==> src/rtl/instruction_fetch.sv <==
// Fetch stage: sequential instruction memory reads into a small FIFO, presented
// to decode with their addresses over valid/ready; handles redirects and HLT.
module instruction_fetch #(
  parameter logic [15:0] RESET_PC  = 16'h0000,
  parameter int          BUF_DEPTH = 2
) (
  input  logic        CLOCK,
  input  logic        RESET,
  output logic        IMEM_REQ,
  output logic [15:0] IMEM_ADDR,
  input  logic        IMEM_ACK,
  input  logic [15:0] IMEM_RDATA,
  output logic [15:0] EXEC,
  output logic [15:0] EXEC_PC,
  output logic        EXEC_VALID,
  input  logic        EXEC_READY,
  input  logic        REDIRECT,
  input  logic [15:0] REDIRECT_PC,
  output logic        HALTED
);

  localparam int PTR_W = $clog2(BUF_DEPTH);
  localparam int CNT_W = PTR_W + 1;

  typedef enum logic [1:0] {IDLE, WAIT, DRAIN, HALT} state_t;

  state_t             state_reg, state_next;
  logic [15:0]        pc_reg, pc_next;
  logic               req_reg, req_next;
  logic [15:0]        addr_reg, addr_next;

  logic [31:0]        buf_mem [BUF_DEPTH];
  logic [PTR_W-1:0]   rd_ptr_reg, rd_ptr_next;
  logic [PTR_W-1:0]   wr_ptr_reg, wr_ptr_next;
  logic [CNT_W-1:0]   count_reg, count_next, count_after_pop;

  logic [15:0]        exec_reg, exec_next;
  logic [15:0]        exec_pc_reg, exec_pc_next;
  logic               exec_valid_reg, exec_valid_next;
  logic               halted_reg;

  logic               push, pop, is_hlt;
  logic [31:0]        head_word;

  assign is_hlt = (IMEM_RDATA[15:14] == 2'b11) && (IMEM_RDATA[7:4] == 4'hF);
  assign pop    = exec_valid_reg & EXEC_READY;

  always_comb begin
    state_next = state_reg;
    pc_next    = pc_reg;
    req_next   = req_reg;
    addr_next  = addr_reg;
    push       = 1'b0;
    case (state_reg)
      IDLE: begin
        // Nothing is outstanding here, so credit is just free FIFO space.
        if (REDIRECT) begin
          pc_next = REDIRECT_PC;
        end else if (count_reg < CNT_W'(BUF_DEPTH)) begin
          req_next   = 1'b1;
          addr_next  = pc_reg;
          state_next = WAIT;
        end
      end
      WAIT: begin
        if (IMEM_ACK) begin
          req_next = 1'b0;
          if (REDIRECT) begin
            pc_next    = REDIRECT_PC;
            state_next = IDLE;
          end else begin
            push       = 1'b1;
            pc_next    = pc_reg + 16'd1;
            state_next = is_hlt ? HALT : IDLE;
          end
        end else if (REDIRECT) begin
          pc_next    = REDIRECT_PC;
          state_next = DRAIN;
        end
      end
      DRAIN: begin
        if (REDIRECT) pc_next = REDIRECT_PC;
        if (IMEM_ACK) begin
          req_next   = 1'b0;
          state_next = IDLE;
        end
      end
      HALT: begin
        if (REDIRECT) begin
          pc_next    = REDIRECT_PC;
          state_next = IDLE;
        end
      end
      default: state_next = IDLE;
    endcase
  end

  // The output register is loaded with the post-edge head, bypassing the
  // array when the incoming word lands directly at the head.
  always_comb begin
    count_after_pop = count_reg - CNT_W'(pop);
    rd_ptr_next     = rd_ptr_reg + PTR_W'(pop);
    wr_ptr_next     = wr_ptr_reg + PTR_W'(push);
    count_next      = count_after_pop + CNT_W'(push);
    head_word       = (push && (count_after_pop == '0)) ? {IMEM_RDATA, pc_reg}
                                                        : buf_mem[rd_ptr_next];
    exec_valid_next = (count_next != '0);
    exec_next       = exec_reg;
    exec_pc_next    = exec_pc_reg;
    if (exec_valid_next) {exec_next, exec_pc_next} = head_word;
    if (REDIRECT) begin
      rd_ptr_next     = '0;
      wr_ptr_next     = '0;
      count_next      = '0;
      exec_valid_next = 1'b0;
    end
  end

  always_ff @(posedge CLOCK or posedge RESET) begin
    if (RESET) begin
      state_reg      <= IDLE;
      pc_reg         <= RESET_PC;
      req_reg        <= 1'b0;
      addr_reg       <= RESET_PC;
      rd_ptr_reg     <= '0;
      wr_ptr_reg     <= '0;
      count_reg      <= '0;
      exec_reg       <= 16'h0000;
      exec_pc_reg    <= 16'h0000;
      exec_valid_reg <= 1'b0;
      halted_reg     <= 1'b0;
    end else begin
      state_reg      <= state_next;
      pc_reg         <= pc_next;
      req_reg        <= req_next;
      addr_reg       <= addr_next;
      rd_ptr_reg     <= rd_ptr_next;
      wr_ptr_reg     <= wr_ptr_next;
      count_reg      <= count_next;
      exec_reg       <= exec_next;
      exec_pc_reg    <= exec_pc_next;
      exec_valid_reg <= exec_valid_next;
      halted_reg     <= (state_next == HALT);
    end
  end

  always_ff @(posedge CLOCK) begin
    if (push) buf_mem[wr_ptr_reg] <= {IMEM_RDATA, pc_reg};
  end

  assign IMEM_REQ   = req_reg;
  assign IMEM_ADDR  = addr_reg;
  assign EXEC       = exec_reg;
  assign EXEC_PC    = exec_pc_reg;
  assign EXEC_VALID = exec_valid_reg;
  assign HALTED     = halted_reg;

endmodule

==> config.mk <==
export PLATFORM = asap7
export DESIGN_NAME = instruction_fetch
export DESIGN_NICKNAME = d
export VERILOG_FILES = /design/src/rtl/instruction_fetch.sv
export SDC_FILE = /design/constraint.sdc
export NUM_CORES = 1
export LEC_CHECK = 0
export BUFFER_PORTS_ARGS = -buffer_cell BUFx2_ASAP7_75t_R
export CAP_MARGIN = 20
export CORE_MARGIN = 1
export CORE_UTILIZATION = 54
export CORNER = BC
export DETAILED_ROUTE_END_ITERATION = 7
export GPL_ROUTABILITY_DRIVEN = 0
export GPL_TIMING_DRIVEN = 0
export PLACE_DENSITY = 0.86
export SLEW_MARGIN = 20
export SYNTH_ARGS = -nofsm -noshare
export SYNTH_HDL_FRONTEND = slang
export SYNTH_SLANG_ARGS = --single-unit
==> constraint.sdc <==
# times in ps, capacitances in fF
create_clock -name CLOCK -period 300 [get_ports CLOCK]
set_clock_uncertainty 10 [all_clocks]
set_input_delay 60 -clock CLOCK [delete_from_list [all_inputs] [get_ports CLOCK]]
set_output_delay 60 -clock CLOCK [all_outputs]
set_load 10 [all_outputs]
Word-level counts from Yosys, hierarchy flattened
Memory sizes are Yosys's and may differ from the RTL's.
Index checks and enable logic that the tools add are counted.
- add/sub/neg operators: 5
- $lt $le $gt $ge: 1
- equal/unequal tests: 9
- mux-type cells: 27
- bitwise gates (word level): 2
- reductions and logical operators: 10
- operators with widths (kind ; count):
    $mux 16 ; 3
    $mux 32 ; 1
    $pmux 16 s2 ; 1
    $mux 2 ; 9
    $add 16x1->16 const B ; 1
    $mux 1 ; 11
    $eq 2x2->1 const B ; 4
    $pmux 2 s4 ; 1
    $eq 4x4->1 const B ; 1
    $logic_not 2->1 ; 2
    $ne 2x2->1 const B ; 2
    $reduce_and 4->1 ; 1
    $reduce_bool 2->1 ; 2
    $reduce_and 3->1 ; 1
    $reduce_or 3->1 ; 1
    $add 1x1->1 ; 2
    $add 2x1->2 ; 1
    $eq 2x1->1 const B ; 1
    $logic_and 1x1->1 ; 2
    $lt 2x2->1 const B ; 1
    $ne 2x1->1 const B ; 1
    $pmux 1 s2 ; 1
    $reduce_or 2->1 ; 1
    $sub 2x1->2 ; 1
    other kinds (2) ; 2
- register bits: 73
- RAM bits: 64
- memories kept: 1
- memories (memory ; words ; width ; rd ports ; clocked after Yosys merged registers in ; wr ports ; line ; RTL):
    buf_mem ; 2 ; 32 ; 1 ; 0 ; 1 ; 32 ; logic [31:0] buf_mem [BUF_DEPTH];

Longest topological paths before layout
Gate-level depths: netlist (run 1).
- word-level depth: 7
- gate-level depth with buffers: 8

Worst setup path after synthesis (run 1)
No wires, ideal clock.
- kind: in2reg
- from: in IMEM_ACK
- to: reg exec_pc_reg[1], in the netlist EXEC_PC[1]
- library setup time: 14.7 ps
- data arrival time: 209.1 ps
- data required time: 275.3 ps
- path slack: 66.2 ps
- cell stages on the path: 8
- path buffers: 3
- path through: BUFx2 > NAND2x2 > BUFx6f > OR2x6 > OAI21x1 > NAND2x2 > BUFx4f > OA31x2
- longest elaborated chain between the ends: 4
- RTL lines (element ; line ; RTL):
    from (decl) ; 11 ; input logic IMEM_ACK,
    $mux 1 * ; 66 ; if (IMEM_ACK) begin
    $mux 1 * ; 54 ; case (state_reg)
    $add 2x1->2 or $logic_and 1x1->1 (tied branches) ; 104, 105 ;
    $reduce_bool 2->1 or $mux 32 (tied branches) ; 107, 105 ;
    to (signal assigned) ; 141 ; exec_pc_reg <= exec_pc_next;
    to (decl) ; 38 ; logic [15:0] exec_pc_reg, exec_pc_next;
Every way passes the cells marked *; elsewhere a longest branch is shown, timed or not.
A chain may end at the register's enable or synchronous reset.

Final worst setup path (run 1)
- from: reg state_reg[0]
- to: reg exec_pc_reg[3], in the netlist EXEC_PC[3]
- longest elaborated chain between the ends: 4
- RTL lines (element ; line ; RTL):
    from (decl) ; 27 ; state_t state_reg, state_next;
    from (signal assigned) ; 133 ; state_reg <= state_next;
    $eq 2x1->1 * ; 54 ;
    $mux 1 * ; 54 ;
    $add 2x1->2 or $logic_and 1x1->1 (tied branches) ; 104, 105 ;
    $reduce_bool 2->1 or $mux 32 (tied branches) ; 107, 105 ;
Marks and branches as above.

==> results.json, run 1 <==
{
  "multi_input_area_um2": 46.63,
  "fmax_mhz": 4089,
  "syn_area_um2": 104.2,
  "path_cells": "OR2x2 > BUFx6f > OR3x1 > AO21x1 > BUFx6f > BUFx2 > NOR2x1 > OA31x2",
  "grt.overflow.total": 0,
  "r2r_slack_ps": 55,
  "synth.largest_area_cell": "DFFASRHQNx1",
  "dp.cells": 1032,
  "ir_drop_v": 0.01014,
  "clockBufferDepth": 2,
  "tns_ps": 0,
  "worst_slew_pin_slew_ps": 61.36,
  "max-cap-violations": 0,
  "area_growth_pct": 19.02,
  "pre_cts_slack_ps": 35.43,
  "power.switching_w": 0.001647,
  "fin_cells": 1073,
  "rr_endpoint": "EXEC_PC[3]$_DFFE_PP0P_",
  "hold_depth": 2,
  "power_frac_seq_pct": 30.0,
  "cp_common_cell": "BUFx6f",
  "p_clk_share_pct": 18.7,
  "yosysSeqAreaShare_pct": 44.48,
  "drtPass1Iterations": 4,
  "placementRows": 51,
  "portBuffers": 86,
  "yosysTopAreaCellShare_pct": 26.57,
  "cp-start-kind": "flop",
  "largest_reg_flops": 64,
  "dp_hpwl_mm": 1.550,
  "powerDensity_nw_per_um2": 35660,
  "coreArea_um2": 190.4,
  "clk_root_buffer_cell": "BUFx4",
  "antennaDiodeCount": 0,
  "drt_iter0_markers": 189,
  "clock-sinks": 137,
  "ctsHoldBuffers": 7,
  "regToRegStartpoint": "state_reg[0]$_DFF_PP0_",
  "wl_mm": 2.141,
  "finalSetupViolCount": 0,
  "routed-via-count": 7396,
  "drc": 0,
  "via_per_inst": 6.893,
  "postSynthCellCount": 770,
  "globalRouteTotalUtil_pct": 10.65,
  "p_int_w": 0.002774,
  "regMostFlops": "buf_mem",
  "ant_nets": 0,
  "dpl_cell_area_um2": 117.2,
  "die_h_um": 15.89,
  "final.period_utilization_pct": 81.52,
  "htree_num_levels": 4,
  "regArea_um2": 46.34,
  "die_x_um": 15.89,
  "arrival_ps": 281,
  "min-delay-start": "IMEM_RDATA[1]",
  "hold_end": "buf_mem[1][17]$_DFFE_PP_",
  "post_drt_wl_per_cell_um": 1.995,
  "critPathMaxFanout": 10,
  "crit_path_max_incr_delay_ps": 49,
  "start_util_pct": 54.72,
  "insertion_delay_ps": 63,
  "synth.avg_cell_area_um2": 0.1353,
  "synthTopCellsByArea": "DFFASRHQNx1, DFFHQNx1, AO21x1",
  "rsz0062_at_grt": "no",
  "cts_setup_buffers": 0,
  "fin_area_um2": 124.0,
  "setup_ws_ps": 55.44,
  "run_status": "finished, final reports clean",
  "synth_cell_types": 33,
  "synthFlopType": "DFFASRHQNx1",
  "cts_tree": "built",
  "async_flop_share_pct": 53.28,
  "first_global_vias": 6883,
  "slowest_stage": "DFFASRHQNx1",
  "hold_viol": 0,
  "ff2ff_path_depth": 8,
  "sw_frac_of_total_pct": 37.25,
  "yosysWarningCount": 1,
  "power_leakage_nw": 66.75,
  "ios": 88,
  "grt_pass1_wl_mm": 3.388,
  "critical_path_required_ps": 337,
  "cts_resized": 0,
  "yosysMostFrequentCell": "INVx1",
  "slew_headroom_pct": 80.82,
  "n_fill_cell": 935,
  "end_kind": "flop",
  "synth.ff_latch_count": 137,
  "die_area_um2": 252.4,
  "drive_gt1_share_pct": 40.06,
  "power_frac_comb_pct": 51.3,
  "min_path_type": "primary input to flop",
  "critPathKind": "flop to flop",
  "grt_max_degree": 35,
  "path_clk_slew_ps": 12,
  "nNetsFinal": 995,
  "cts_buffers": 17,
  "min_period_ps": 244.6,
  "ys_top_cells_by_count": "INVx1, AO21x1, DFFASRHQNx1",
  "drv_slew": 0
}
-- kinds of logic (layout without fill, tap and decap cells) --
| family | count (synthesis) | count (layout) | share of synthesized area, % |
|---|---|---|---|
| AO/OA/AOI/OAI | 268 | 268 | 29.19 |
| flip-flops | 137 | 137 | 44.48 |
| buffers and inverters | 194 | 323 | 10.71 |
| AND/OR/NAND/NOR | 159 | 159 | 13.89 |
| XOR/XNOR | 11 | 11 | 1.694 |
| other | 1 | 73 | 0.04199 |
-- power groups by stage --
| stage | Sequential [W] | Clock, W | Combinational, W |
|---|---|---|---|
| finish | 0.00133 | 0.000828 | 0.00227 |
| global route | 0.00134 | 0.000854 | 0.00234 |
| CTS | 0.00133 | 0.000830 | 0.00227 |
| detailed placement | 0.00135 | 0 | 0.00225 |
| global placement | 0.00134 | 0 | 0.00223 |
| floorplan | 0.00134 | 0 | 0.00196 |
-- how the worst max path moves through the flow --
stage / startpoint / endpoint / slack (ps) / cells past startpoint
floorplan: IMEM_ACK / EXEC_PC[1]$_DFFE_PP0P_ / 66 / 8
detailed placement: REDIRECT / EXEC_PC[3]$_DFFE_PP0P_ / 35 / 9
global route: state_reg[0]$_DFF_PP0_ / EXEC_PC[3]$_DFFE_PP0P_ / 48 / 8
CTS: state_reg[0]$_DFF_PP0_ / EXEC_PC[3]$_DFFE_PP0P_ / 58 / 8
global placement: RESET / IMEM_REQ$_DFFE_PP0P_ / 37 / 2
finish: state_reg[0]$_DFF_PP0_ / EXEC_PC[3]$_DFFE_PP0P_ / 55 / 8
-- layout by cell type, fill, tap and decap left out, drive strengths merged --
cell       instances
AND3              22
AO21             116
OR5                4
OR2                6
OR3               11
TIEHI             73
AO32               3
INV              130
AOI22              1
NAND2             39
BUF              193
OA211             34
DFFASRHQN         73
AND2              43
DFFHQN            64
NOR2              22
XNOR2              5
AND4               4
OR4                8
OA21              57
OA31              32
OAI21              7
AOI21             17
OAI22              1
XOR2               6
-- routing by layer --
metal | wire length (µm) | up-vias | track usage [%]
M1 | - | 2840 | -
M2 | 774 | 3987 | 24.57
M3 | 1070 | 505 | 21.84
M4 | 238 | 64 | 2.947
M5 | 58 | 0 | 2.682
M6 | 0 | 0 | 0
M7 | 0 | - | 0
-- worst max-delay path: cells and delay by family, from the launching register on --
kind,cells,cell delay [ps]
flops,1,49
compound gates,2,42
simple gates,3,62
buf+inv,3,61
-- metrics by stage --
step,total power [W],hold WS [ps],util [%]
CTS,0.004424,0.6331,65.05
global placement,0.003572,25.86,61.23
finish,0.004421,2.545,65.13
global route,0.004538,0.1097,65.13
floorplan,0.003295,25.17,-
detailed placement,0.003601,26.22,61.57
-- final cells by class --
type | instances | share of cell area, %
flip-flops and latches | 137 | 37.37
inverters | 124 | 4.398
well taps | 102 | 2.399
tie cells | 73 | 2.576
plain buffers | 70 | 4.610
clock buffers | 26 | 4.516
clock inverters | 6 | 0.4116
repair buffers | 97 | 6.104
multi-input cells | 438 | 37.61
Note: power is estimated with default switching activity, not from simulation.
==> run 2: changes to the inputs <==
--- a/config.mk
+++ b/config.mk
@@ -13,7 +13,7 @@
 export DETAILED_ROUTE_END_ITERATION = 7
 export GPL_ROUTABILITY_DRIVEN = 0
 export GPL_TIMING_DRIVEN = 0
-export PLACE_DENSITY = 0.86
+export PLACE_DENSITY = 0.89
 export SLEW_MARGIN = 20
 export SYNTH_ARGS = -nofsm -noshare
 export SYNTH_HDL_FRONTEND = slang
==> constraint.sdc (replaced) <==
# times in ps, capacitances in fF
create_clock -name CLOCK -period 220 [get_ports CLOCK]
set_clock_uncertainty 10 [all_clocks]
set_input_delay 44 -clock CLOCK [delete_from_list [all_inputs] [get_ports CLOCK]]
set_output_delay 44 -clock CLOCK [all_outputs]
set_load 10 [all_outputs]
==> run 2 against run 1 <==
The flow now finishes with violations (negative setup slack). Die area stayed put. Largest cell class unchanged. Total power is 44% higher. Sequential share of layout area is 2.9 points lower.
==> results.json, run 2 (synthesis gave the netlist of run 1 again) <==
{
  "grt_max_degree": 23,
  "power_frac_comb_pct": 53.0,
  "hold_viol": 0,
  "final.period_utilization_pct": 100.8,
  "routed-via-count": 8183,
  "slew_headroom_pct": 80.37,
  "dp_hpwl_mm": 1.560,
  "dpl_cell_area_um2": 117.5,
  "regArea_um2": 46.34,
  "coreArea_um2": 190.4,
  "min_path_type": "primary input to flop",
  "via_per_inst": 6.947,
  "power.switching_w": 0.002360,
  "area_growth_pct": 29.16,
  "grt_pass1_wl_mm": 3.657,
  "clockBufferDepth": 2,
  "power_frac_seq_pct": 28.5,
  "cp-start-kind": "flop",
  "wl_mm": 2.439,
  "final_common_cell": "BUFx2",
  "ios": 88,
  "final_cell_mix": "BUFx2, INVx1, AO21x1",
  "violations": "negative setup slack",
  "die_x_um": 15.89,
  "arrival_ps": 259,
  "ff2ff_path_depth": 8,
  "drc": 0,
  "clock-sinks": 137,
  "drv_slew": 0,
  "cts_tree": "built",
  "run_status": "finished with violations",
  "n_fill_cell": 802,
  "antennaDiodeCount": 0,
  "globalRouteTotalUtil_pct": 11.48,
  "path_clk_slew_ps": 13,
  "p_clk_share_pct": 18.6,
  "first_global_vias": 7308,
  "critPathMaxFanout": 8,
  "critical_path_required_ps": 257,
  "grt.overflow.total": 0,
  "tns_ps": -15.12,
  "htree_num_levels": 4,
  "die_h_um": 15.89,
  "rsz0062_at_grt": "yes",
  "final_core_util_pct": 70.67,
  "nNetsFinal": 1100,
  "max-cap-violations": 0,
  "placementRows": 51,
  "drive_gt1_share_pct": 46.19,
  "min_period_ps": 221.8,
  "ant_nets": 0,
  "end_kind": "flop",
  "drt_iter0_markers": 241,
  "powerDensity_nw_per_um2": 47320,
  "hold_depth": 3,
  "fin_area_um2": 134.5,
  "fmax_mhz": 4509,
  "regMostFlops": "buf_mem",
  "total_power_w": 0.006365,
  "p_int_w": 0.004005,
  "pre_cts_slack_ps": -24.25,
  "largest_reg_flops": 64,
  "setup_ws_ps": -1.800,
  "sw_frac_of_total_pct": 37.08,
  "worst_slew_pin_slew_ps": 62.82,
  "finalSetupViolCount": 16,
  "die_area_um2": 252.4,
  "insertion_delay_ps": 64,
  "drtPass1Iterations": 4,
  "start_util_pct": 54.72,
  "cts_buffers": 17,
  "portBuffers": 86,
  "post_drt_wl_per_cell_um": 2.070,
  "power_leakage_nw": 78.68,
  "critPathKind": "flop to flop",
  "ir_drop_v": 0.01283,
  "clk_root_buffer_cell": "BUFx4",
  "multi_input_area_um2": 46.74
}
-- run 2: cell types whose count changed in the layout (fill, tap and decap cells not counted), sizes merged --
cell  change
INV       +1
BUF     +104
-- run 2: layout make-up --
type	instances	share of cell area, %
Tie cell	73	2.373
Clock buffer	25	4.216
Tap cell	102	2.211
Buffer	66	4.758
Sequential cell	137	34.44
Inverter	124	4.075
Timing Repair Buffer	206	12.64
Clock inverter	7	0.5419
Multi-Input combinational cell	438	34.75
-- run 2: power by group through the flow --
stage | registers (W) | clock network (W) | logic [W]
global placement | 0.00183 | 0 | 0.00304
detailed placement | 0.00184 | 0 | 0.00308
global route | 0.00183 | 0.00121 | 0.00347
floorplan | 0.00182 | 0 | 0.00267
CTS | 0.00181 | 0.00118 | 0.00319
finish | 0.00181 | 0.00118 | 0.00337
-- run 2: critical path: stages, from the launching register on --
cell	delay, ps
DFFASRHQNx1	42
BUFx6f	16
NAND2x2	9
BUFx6f	16
OR2x6	18
OAI21x1	18
NAND2x2	30
BUFx6f	21
OA31x2	20
-- run 2: what timing repair did --
| item | in CTS | in global routing |
|---|---|---|
| endpoints found under the setup margin | 41 | 55 |
| gates resized for setup | 15 | 34 |
| setup buffers | 18 | 27 |
| hold endpoints to repair | 63 | 25 |
| hold buffers | 50 | 16 |
| pin swaps | 6 | 45 |
| cloned | 0 | 6 |
-- run 2: worst paths after layout --
check                                        start                  endpoint  slack, ps
max in group asynchronous                    RESET  IMEM_ADDR[2]$_DFFE_PP0P_        101
max reg2reg                 state_reg[1]$_DFF_PP0_   EXEC_PC[14]$_DFFE_PP0P_         -2
min                                 IMEM_RDATA[15]  buf_mem[1][31]$_DFFE_PP_          3
max                         state_reg[1]$_DFF_PP0_   EXEC_PC[14]$_DFFE_PP0P_         -2
min reg2reg                buf_mem[0][6]$_DFFE_PP_   buf_mem[0][6]$_DFFE_PP_         26
min in group asynchronous                    RESET      EXEC[15]$_DFFE_PP0P_          5
-- run 2: per-stage QoR --
step                hold slack, ps  cells
detailed placement           26.26   1033
finish                       2.688   1178
CTS                         0.1477   1133
floorplan                    25.17    842
global route                 1.582   1178
global placement             25.85   1030
-- run 2: per-layer routing --
layer	vias to the layer above	share of wire [%]	track usage, %	wire length (µm)
M7	-	0	0	0
M6	0	0	0	0
M5	0	2.0	2.205	48
M4	70	13	3.169	305
M3	643	53	24.89	1291
M2	4420	33	25.47	794
M1	3050	-	-	-
==> run 3: changes to the inputs <==
--- a/config.mk
+++ b/config.mk
@@ -14,6 +14,7 @@
 export GPL_ROUTABILITY_DRIVEN = 0
 export GPL_TIMING_DRIVEN = 0
 export PLACE_DENSITY = 0.89
+export REMOVE_ABC_BUFFERS = 1
 export SLEW_MARGIN = 20
 export SYNTH_ARGS = -nofsm -noshare
 export SYNTH_HDL_FRONTEND = slang
==> constraint.sdc (replaced) <==
# times in ps, capacitances in fF
create_clock -name CLOCK -period 180 [get_ports CLOCK]
set_clock_uncertainty 10 [all_clocks]
set_input_delay 36 -clock CLOCK [delete_from_list [all_inputs] [get_ports CLOCK]]
set_output_delay 36 -clock CLOCK [all_outputs]
set_load 10 [all_outputs]
==> run 3 against run 2 <==
The flow still finishes with violations (negative setup slack). Maximum frequency decreased by 2.1%. Combinational power rose by 53%. Hold slack lost 2.5 ps. Global-route usage rose by 3.7 points. Final cell count grew 4.7%. Clock-buffer cell count grew 3.
==> results.json, run 3 (synthesis gave the netlist of run 1 again) <==
{
  "run_status": "finished with violations",
  "violations": "negative setup slack",
  "htree_num_levels": 4,
  "area_growth_pct": 41.07,
  "die_area_um2": 252.4,
  "fmax_mhz": 4416,
  "critPathKind": "flop to flop",
  "min_path_type": "primary input to flop",
  "portBuffers": 87,
  "finalSetupViolCount": 142,
  "die_x_um": 15.89,
  "power_frac_comb_pct": 59.2,
  "drtPass1Iterations": 6,
  "rr_endpoint": "EXEC_PC[10]$_DFFE_PP0P_",
  "grt.overflow.total": 0,
  "placementRows": 51,
  "max-cap-violations": 0,
  "cts_buffers": 17,
  "first_global_vias": 8314,
  "via_per_inst": 7.899,
  "power.switching_w": 0.003316,
  "dp_hpwl_mm": 1.289,
  "n_fill_cell": 652,
  "critPathLaunch": "EXEC_VALID$_DFF_PP0_",
  "insertion_delay_ps": 64,
  "rsz0062_at_grt": "yes",
  "power_leakage_nw": 94.77,
  "hold_viol": 0,
  "cp-start-kind": "flop",
  "drc": 0,
  "drv_slew": 0,
  "powerDensity_nw_per_um2": 59080,
  "ir_drop_v": 0.01724,
  "cts_tree": "built",
  "start_util_pct": 54.72,
  "final_cell_mix": "AO21x1, BUFx2, BUFx6f",
  "clock-sinks": 137,
  "setup_ws_ps": -46.44,
  "clockBufferDepth": 2,
  "min_period_ps": 226.4,
  "worst_slew_pin_slew_ps": 75.14,
  "largest_reg_flops": 64,
  "sw_frac_of_total_pct": 38.20,
  "dpl_cell_area_um2": 111.9,
  "regToRegStartpoint": "EXEC_VALID$_DFF_PP0_",
  "power_frac_seq_pct": 26.5,
  "final.period_utilization_pct": 125.8,
  "worstSetupEndpoint": "EXEC_PC[10]$_DFFE_PP0P_",
  "drt_iter0_markers": 267,
  "p_int_w": 0.005365,
  "globalRouteTotalUtil_pct": 15.18,
  "grt_pass1_wl_mm": 4.655,
  "critPathMaxFanout": 7,
  "fin_area_um2": 146.9,
  "nNetsFinal": 1155,
  "r2r_slack_ps": -46,
  "routed-via-count": 9739,
  "grt_max_degree": 35,
  "die_h_um": 15.89,
  "slew_headroom_pct": 76.52,
  "antennaDiodeCount": 0,
  "total_power_w": 0.008681,
  "coreArea_um2": 190.4,
  "post_drt_wl_per_cell_um": 2.891,
  "clk_root_buffer_cell": "BUFx4",
  "regMostFlops": "buf_mem",
  "critical_path_required_ps": 217,
  "p_clk_share_pct": 14.3,
  "path_clk_slew_ps": 14,
  "ant_nets": 0,
  "end_kind": "flop",
  "wl_mm": 3.564,
  "ff2ff_path_depth": 7,
  "drive_gt1_share_pct": 51.90,
  "tns_ps": -3252,
  "ios": 88,
  "arrival_ps": 264
}
run 3: area by class of cell:
type	instances	area (µm²)	share of cell area, %
Multi-Input combinational cell	458	50.77	34.55
Sequential cell	137	46.34	31.53
Timing Repair Buffer	307	32.48	22.11
Inverter	124	5.919	4.029
Clock buffer	28	4.972	3.384
Tie cell	73	3.193	2.173
Tap cell	102	2.974	2.024
Clock inverter	4	0.2916	0.1985
run 3: power by group through the flow:
stage                     sequential [W]  clock [W]  combinational (W)
after floorplan                  0.00230          0            0.00304
after global placement           0.00234          0            0.00348
after detailed placement         0.00234          0            0.00352
after CTS                        0.00224    0.00121            0.00456
after global routing             0.00231    0.00127            0.00523
final                            0.00230    0.00124            0.00514
run 3: timing repair:
action / in CTS / in global routing
resized for setup: 216 / 80
hold endpoints to repair: 80 / 2
gates cloned: 22 / 7
setup endpoints to repair: 184 / 179
pin swaps: 60 / 39
hold buffers: 72 / 2
setup buffers: 87 / 51
run 3: worst max-delay path: stages (launching register included):
cell	delay, ps
DFFASRHQNx1	57
BUFx3	24
OA211x2	27
BUFx6f	15
OAI21x1	14
BUFx3	22
AO21x1	16
OA31x2	22
run 3: worst min-delay path by stage:
stage               slack [ps]  cells after the start                        to                      from
floorplan                   22                      1      IMEM_REQ$_DFFE_PP0P_                  IMEM_ACK
global placement            26                      1   buf_mem[0][0]$_DFFE_PP_   buf_mem[0][0]$_DFFE_PP_
detailed placement          26                      1  buf_mem[0][10]$_DFFE_PP_  buf_mem[0][10]$_DFFE_PP_
CTS                        0.1                      4       pc_reg[4]$_DFF_PP0_            REDIRECT_PC[4]
global route                -2                      4       pc_reg[4]$_DFF_PP0_            REDIRECT_PC[4]
finish                     0.2                      4    state_reg[0]$_DFF_PP0_                  IMEM_ACK
run 3: metal layers:
| metal | wire, µm | GRT usage (%) | vias up |
|---|---|---|---|
| M6 | 15 | 0.6891 | 0 |
| M1 | - | - | 3189 |
| M4 | 684 | 4.785 | 250 |
| M2 | 933 | 32.13 | 4939 |
| M5 | 198 | 5.989 | 14 |
| M3 | 1732 | 31.12 | 1347 |
| M7 | 0 | 0 | - |
run 3: stage by stage:
| stage | cells | worst slack [ps] | util, % | hold slack [ps] |
|---|---|---|---|---|
| global route | 1233 | -47.00 | 77.19 | -2.209 |
| CTS | 1178 | -34.40 | 73.46 | 0.1046 |
| finish | 1233 | -46.44 | 77.19 | 0.1629 |
| global placement | 961 | -255.0 | 58.26 | 25.91 |
| floorplan | 772 | -178.8 | - | 21.77 |
| detailed placement | 965 | -255.6 | 58.79 | 26.22 |
